**src/rtl/counter_slice_arbiter.sv**
```systemverilog
// Time-slice round-robin arbiter: owner keeps the resource until release or SLICE cycles, then hands off with no bubble.
// Latency 1 cycle req->grant, all outputs registered; no backpressure, requesters hold req level-high while waiting.
module counter_slice_arbiter #(
    parameter int N     = 4,
    parameter int SLICE = 16,
    parameter int IDW   = (N > 1) ? $clog2(N) : 1,
    parameter int SW    = (SLICE > 1) ? $clog2(SLICE) : 1
) (
    input  logic           i_clk,
    input  logic           i_rst,
    input  logic [N-1:0]   i_req,
    output logic [N-1:0]   o_grant,
    output logic [IDW-1:0] o_grant_id,
    output logic           o_busy,
    output logic [SW-1:0]  o_slice_left,
    output logic           o_expire
);

    localparam logic [0:0] ST_IDLE  = 1'b0;
    localparam logic [0:0] ST_GRANT = 1'b1;

    localparam logic [SW-1:0]  COUNT_LAST = SW'(SLICE - 1);
    localparam logic [IDW-1:0] OWNER_LAST = IDW'(N - 1);

    logic [0:0]     r_state;
    logic [IDW-1:0] r_ptr;
    logic [IDW-1:0] r_owner;
    logic [SW-1:0]  r_count;

    logic [N-1:0]   r_grant;
    logic [IDW-1:0] r_grant_id;
    logic           r_busy;
    logic [SW-1:0]  r_slice_left;
    logic           r_expire;

    logic [0:0]     w_state_nxt;
    logic [IDW-1:0] w_ptr_nxt;
    logic [IDW-1:0] w_owner_nxt;
    logic [SW-1:0]  w_count_nxt;
    logic           w_expire_nxt;
    logic [N-1:0]   w_grant_nxt;

    logic [N-1:0]   w_owner_oh;
    logic [N-1:0]   w_others;
    logic           w_owner_req;
    logic [IDW-1:0] w_ptr_inc;
    logic [IDW-1:0] w_pick_idle;
    logic [IDW-1:0] w_pick_rel;
    logic [IDW-1:0] w_pick_exp;

    // First set bit of cand, scanning start, start+1, ... modulo N.
    function automatic logic [IDW-1:0] f_pick(input logic [N-1:0] cand, input logic [IDW-1:0] start);
        logic [IDW-1:0] sel;
        logic [IDW-1:0] idx;
        logic           found;
        sel   = '0;
        found = 1'b0;
        for (int i = 0; i < N; i++) begin
            idx = IDW'((int'(start) + i) % N);
            if (!found && cand[idx]) begin
                found = 1'b1;
                sel   = idx;
            end
        end
        return sel;
    endfunction

    always_comb begin
        w_owner_oh = '0;
        for (int i = 0; i < N; i++) begin
            w_owner_oh[i] = (r_owner == IDW'(i));
        end
    end

    assign w_others    = i_req & ~w_owner_oh;
    assign w_owner_req = |(i_req & w_owner_oh);
    assign w_ptr_inc   = (r_owner == OWNER_LAST) ? '0 : r_owner + 1'b1;
    assign w_pick_idle = f_pick(i_req, r_ptr);
    assign w_pick_rel  = f_pick(i_req, w_ptr_inc);
    assign w_pick_exp  = f_pick(w_others, w_ptr_inc);

    always_comb begin
        w_state_nxt  = r_state;
        w_ptr_nxt    = r_ptr;
        w_owner_nxt  = r_owner;
        w_count_nxt  = r_count;
        w_expire_nxt = 1'b0;
        case (r_state)
            ST_IDLE: begin
                if (|i_req) begin
                    w_state_nxt = ST_GRANT;
                    w_owner_nxt = w_pick_idle;
                    w_count_nxt = '0;
                end
            end
            default: begin
                // Release is checked first so it beats a simultaneous timeout.
                if (!w_owner_req) begin
                    w_ptr_nxt   = w_ptr_inc;
                    w_count_nxt = '0;
                    if (|i_req) begin
                        w_owner_nxt = w_pick_rel;
                    end else begin
                        w_state_nxt = ST_IDLE;
                        w_owner_nxt = '0;
                    end
                end else if (r_count == COUNT_LAST) begin
                    w_expire_nxt = 1'b1;
                    w_ptr_nxt    = w_ptr_inc;
                    w_count_nxt  = '0;
                    if (|w_others) begin
                        w_owner_nxt = w_pick_exp;
                    end
                end else begin
                    w_count_nxt = r_count + 1'b1;
                end
            end
        endcase
    end

    always_comb begin
        w_grant_nxt = '0;
        for (int i = 0; i < N; i++) begin
            w_grant_nxt[i] = (w_state_nxt == ST_GRANT) && (w_owner_nxt == IDW'(i));
        end
    end

    always_ff @(posedge i_clk) begin
        if (i_rst) begin
            r_state      <= ST_IDLE;
            r_ptr        <= '0;
            r_owner      <= '0;
            r_count      <= '0;
            r_grant      <= '0;
            r_grant_id   <= '0;
            r_busy       <= 1'b0;
            r_slice_left <= '0;
            r_expire     <= 1'b0;
        end else begin
            r_state      <= w_state_nxt;
            r_ptr        <= w_ptr_nxt;
            r_owner      <= w_owner_nxt;
            r_count      <= w_count_nxt;
            r_grant      <= w_grant_nxt;
            r_grant_id   <= (w_state_nxt == ST_GRANT) ? w_owner_nxt : '0;
            r_busy       <= (w_state_nxt == ST_GRANT);
            r_slice_left <= (w_state_nxt == ST_GRANT) ? COUNT_LAST - w_count_nxt : '0;
            r_expire     <= w_expire_nxt;
        end
    end

    assign o_grant      = r_grant;
    assign o_grant_id   = r_grant_id;
    assign o_busy       = r_busy;
    assign o_slice_left = r_slice_left;
    assign o_expire     = r_expire;

endmodule

```
**config.mk**
```make
export PLATFORM = asap7
export DESIGN_NAME = counter_slice_arbiter
export DESIGN_NICKNAME = d
export VERILOG_FILES = /design/src/rtl/counter_slice_arbiter.sv
export SDC_FILE = /design/constraint.sdc
export NUM_CORES = 1
export LEC_CHECK = 0
export BUFFER_PORTS_ARGS = -buffer_cell BUFx2_ASAP7_75t_R
export CORE_MARGIN = 0.75
export CORE_UTILIZATION = 44
export CORNER = TC
export CTS_CLUSTER_DIAMETER = 20
export DETAILED_ROUTE_END_ITERATION = 7
export GPL_TIMING_DRIVEN = 0
export PLACE_DENSITY = 0.65
export SLEW_MARGIN = 0
export SYNTH_ARGS = -nofsm -noshare
export SYNTH_HDL_FRONTEND = slang
export SYNTH_SLANG_ARGS = --single-unit
```
**constraint.sdc**
```tcl
# times in ps, capacitances in fF
create_clock -name i_clk -period 352 [get_ports i_clk]
set_clock_uncertainty 10 [all_clocks]
set_input_delay 52.8 -clock i_clk [delete_from_list [all_inputs] [get_ports i_clk]]
set_output_delay 52.8 -clock i_clk [all_outputs]
set_load 0.5 [all_outputs]
```
Word level (Yosys, flattened, before mapping)
Index checks and enable logic that the tools add are counted.

$add $sub $neg: 9. Muxes and demuxes: 62. Bitwise gates (word level): 6. Magnitude comparators: 8. Reduce and logical (&&, ||, !) cells: 30. Eq/ne operators: 8.

Operators with widths (number): $mux 2 (21); $mux 1 (25); $bmux 1 s2 (12); $lt 2x3->1 const B (8); $mux 4 (4); $logic_and 1x1->1 (13); $reduce_or 4->1 (3); $logic_not 1->1 (9); $add 2x2->2 const B (4); $and 4x4->4 (2); $eq 2x2->1 const B (4); $add 2x1->2 const B (3); $add 4x1->4 const B (1); $eq 2x1->1 const B (2); $eq 4x4->1 const B (1); $logic_not 2->1 (2); $not 4->4 (1); $sub 4x4->4 const A (1); $not 1->1 (3); $reduce_or 3->1 (1); $ne 2x1->1 const B (1); $reduce_and 2->1 (1); $reduce_or 2->1 (1).

Register bits: 20. Word-level logic and storage cells: 131.

Depth between registers and ports, before layout
Word-level depth: 21. Depth in mapped cells: 7. Mapped depth without buffers: 6.

Least setup slack after synthesis
OpenSTA, ideal clock, no wires.

Path type: reg2reg. Start point: register r_owner[1]. End point: register r_grant[0] (netlist: o_grant[0]). Required time: 320.4 ps. Data arrival time: 275.2 ps. Path slack: 45.3 ps. Stages on the path, launching flop included: 7. Buffers on the path: 0. Period minus slack after synthesis: 306.7 ps. Library setup time: 21.6 ps. Cell sequence: DFFHQNx1 > INVx2 > OA211x2 > OR3x2 > AO22x2 > AO221x2 > AOI211x1.

Longest elaborated chain between the ends: 21.

RTL lines: start, declared (RTL line 27) `logic [IDW-1:0] r_owner;`; start signal, assigned (RTL line 142) `r_owner <= w_owner_nxt;`; parallel branches: the longest is 20 deep, another holds $add 2x1->2; $logic_and 1x1->1 (*) (RTL line 124) `w_grant_nxt[i] = (w_state_nxt == ST_GRANT) && (w_owner_nxt == IDW'(i));`; end signal, assigned (RTL line 144) `r_grant <= w_grant_nxt;`; end, declared (RTL line 30) `logic [N-1:0] r_grant;`.

Mark *: on every way between the ends. The select of a mux whose other input is x is not followed. A chain may end at the register's enable or synchronous reset.

Final worst setup path
Same ends and word-level chain as after synthesis.

==> flow_summary.ini <==
[run_status]
status = completed

[worst_setup_path]
worstSetupEndpointType = flop
worst_ep_required_time_ps = 378
r2r-end = o_grant[0]$_SDFF_PP0_
crit-reg2reg-launch = r_owner[1]$_SDFF_PP0_
r2r_slack_ps = 21
cp-start-kind = flop
path_max_fanout = 10
critPathKind = reg -> reg
arrival_ps = 357
worstRegToRegCells = 6

[power]
ir_worst_vdd_v = 0.00188
p_leak_nw = 17.0
power_density_nw_per_um2 = 8020

[logic_synthesis]
postSynthAreaPerCell_um2 = 0.122
ys_warn_count = 1
ys_ff_latch = 20
synth_flop_cell = DFFHQNx1
async_flop_share_pct = 0
yosysMostFrequentCell = INVx1
yosysTopAreaCell = DFFHQNx1
synth_top_area_share_pct = 32.0
netlist_top_cells_count = INVx1, DFFHQNx1, OA21x2, AO21x1, OR3x1
yosysUniqueCellTypes = 36
syn_inst = 149
syn-cell-area_um2 = 18.2
seq_area_frac_synth_pct = 32.0
yosys-top-cells-area = DFFHQNx1, OA21x2, INVx1
syn_nets = 155

[clock_network]
cts_setup_buffers = 0
cts_tree = built
clkTransAtPathRegs_ps = 36
htreeDepth = 1
ctsHoldBuffers = 0
cts_buffer_depth = 2
cts_sinks = 20
cts-root-buf = BUFx2
clock_latency_ps = 47
cts_buffers = 3
cts_resized = 0

[place]
portBuffers = 16
hpwlAfterDp_um = 256
place_ws_ps = 24.5
dpl-instance-area_um2 = 20.7
routabilityCongestion = 0.493

[sta]
worstMarginPinSlew_ps = 64.2
hold_viol_final = 0
slew_violations = 0
finalCriticalPeriod_ps = 331
clock.fmax_mhz = 3020
setup_tns_ps = 0
relSlewSlack_pct = 79.9
period_share_pct = 94.0
setup_ws_ps = 21.0
setup_viol = 0
rsz0062_at_grt = false

[detailed_routing]
avgViaCountPerCell = 6.51
drcViolationCount = 0
first_iter_violations = 67
routed_wl_um = 328
wl_per_cell_um = 1.53
drt-pass1-iter-count = 2
wl_m4_um = 21
highest_layer = M5
vias = 1399
ant_nets = 0
drt-m2-wl_um = 128
wl_m3_um = 166

[min_path]
min_from = i_rst
hp-class = in -> reg
hold_depth = 2
holdPathEnd = r_count[3]$_SDFF_PP0_

[layout]
drive_gt1_share_pct = 41.4
final_util_pct = 52.6
antenna_cells = 0
area_growth_syn_to_layout_pct = 15.4
nNetsFinal = 176
stdcell_area_um2 = 21.0

[floorplanning]
initial_core_util_pct = 45.6
core_region_area_um2 = 39.9
dieArea_um2 = 62.9
fp-row-count = 23
die_w_um = 7.93
io-pin-count = 18
fp.dieH_um = 7.93

[global_route]
grt_pass1_vias = 1313
grt_start_max_net_pins = 13
grtUsageTotal_pct = 7.14
grt_pass1_wl_um = 560
globalRouteOverflowTotal = 0

[flow_run]
maxCapViolations = 0
cell type report:
class / count / area, µm²
clock inverters: 1 / 0.0729
fillers: 215 / 18.9
flip-flops and latches: 20 / 5.83
clock buffers: 3 / 0.219
plain buffers: 4 / 0.437
inverters: 26 / 1.18
well taps: 46 / 1.34
multi-input cells: 99 / 10.8
repair buffers: 16 / 1.17
state kept, by name, summed over array words and instances (netlist names):
signal and cells:
o_expire 1, r_ptr 2, r_owner 2, o_grant 4, o_grant_id 2, o_slice_left 4, r_count 4, o_busy 1
worst max-delay path by stage:
stage	from	endpoint	slack, ps	cells after the start
2_1_floorplan	r_owner[1]$_SDFF_PP0_	o_grant[0]$_SDFF_PP0_	45	6
3_5_place_dp	r_owner[1]$_SDFF_PP0_	o_grant[0]$_SDFF_PP0_	24	6
6_report	r_owner[1]$_SDFF_PP0_	o_grant[0]$_SDFF_PP0_	21	6
3_3_place_gp	r_owner[1]$_SDFF_PP0_	o_grant[0]$_SDFF_PP0_	26	6
5_1_grt	r_owner[1]$_SDFF_PP0_	o_grant[0]$_SDFF_PP0_	11	6
4_1_cts	r_owner[1]$_SDFF_PP0_	o_grant[0]$_SDFF_PP0_	23	6
layer usage:
layer / vias to the layer above / GRT usage, %
M2: 759 / 16.2
M3: 54 / 14.3
M5: 0 / 1.83
M6: 0 / 0
M4: 14 / 2.29
M7: - / 0
M1: 572 / -
through the flow:
stage / power [mW] / hold slack, ps / std cells
6_report: 0.169 / 9.89 / 215
2_1_floorplan: 0.130 / 40.0 / 149
3_3_place_gp: 0.140 / 60.4 / 211
5_1_grt: 0.175 / 8.28 / 215
3_5_place_dp: 0.140 / 59.9 / 211
4_1_cts: 0.169 / 8.85 / 215
cells in the final DEF, fill, tap and decap left out, types with 2 or more instances in the layout:
cell type	count
OR3x1	9
INVx1	23
AO31x2	2
OAI21x1	3
OR2x4	2
BUFx6f	2
OA211x2	4
AOI21x1	2
AND3x1	4
NAND2x1	5
OR5x1	2
AND2x2	7
OR4x2	2
AOI211x1	2
AND4x2	3
OR4x1	4
OR2x2	4
DFFHQNx1	20
INVx2	3
OA21x2	11
BUFx2	21
NOR2x1	7
AOI221x1	2
AO21x1	9
AND4x1	4
report_power, final:
part	switching (mW)	internal (mW)	total [mW]	leakage [nW]
Combinational	0.0285	0.0290	0.0575	12.2
Clock	0.0211	0.0100	0.0311	0.281
Sequential	0.00496	0.0750	0.0800	4.50
Total	0.0545	0.114	0.169	17.0
critical path: stages (launching register included):
cell	delay [ps]
DFFHQNx1	83
INVx2	33
OA211x2	55
OR3x2	46
AO22x2	33
AO221x2	43
AOI211x1	17
cell families (layout without fill, tap and decap cells):
group	after synthesis	in the layout	share of synthesized area, %
simple gates	58	58	31.1
compound gates	40	40	27.1
buf+inv	30	50	8.89
xor+xnor	1	1	0.881
flops	20	20	32.0
Note: power is estimated with default switching activity, not from simulation.
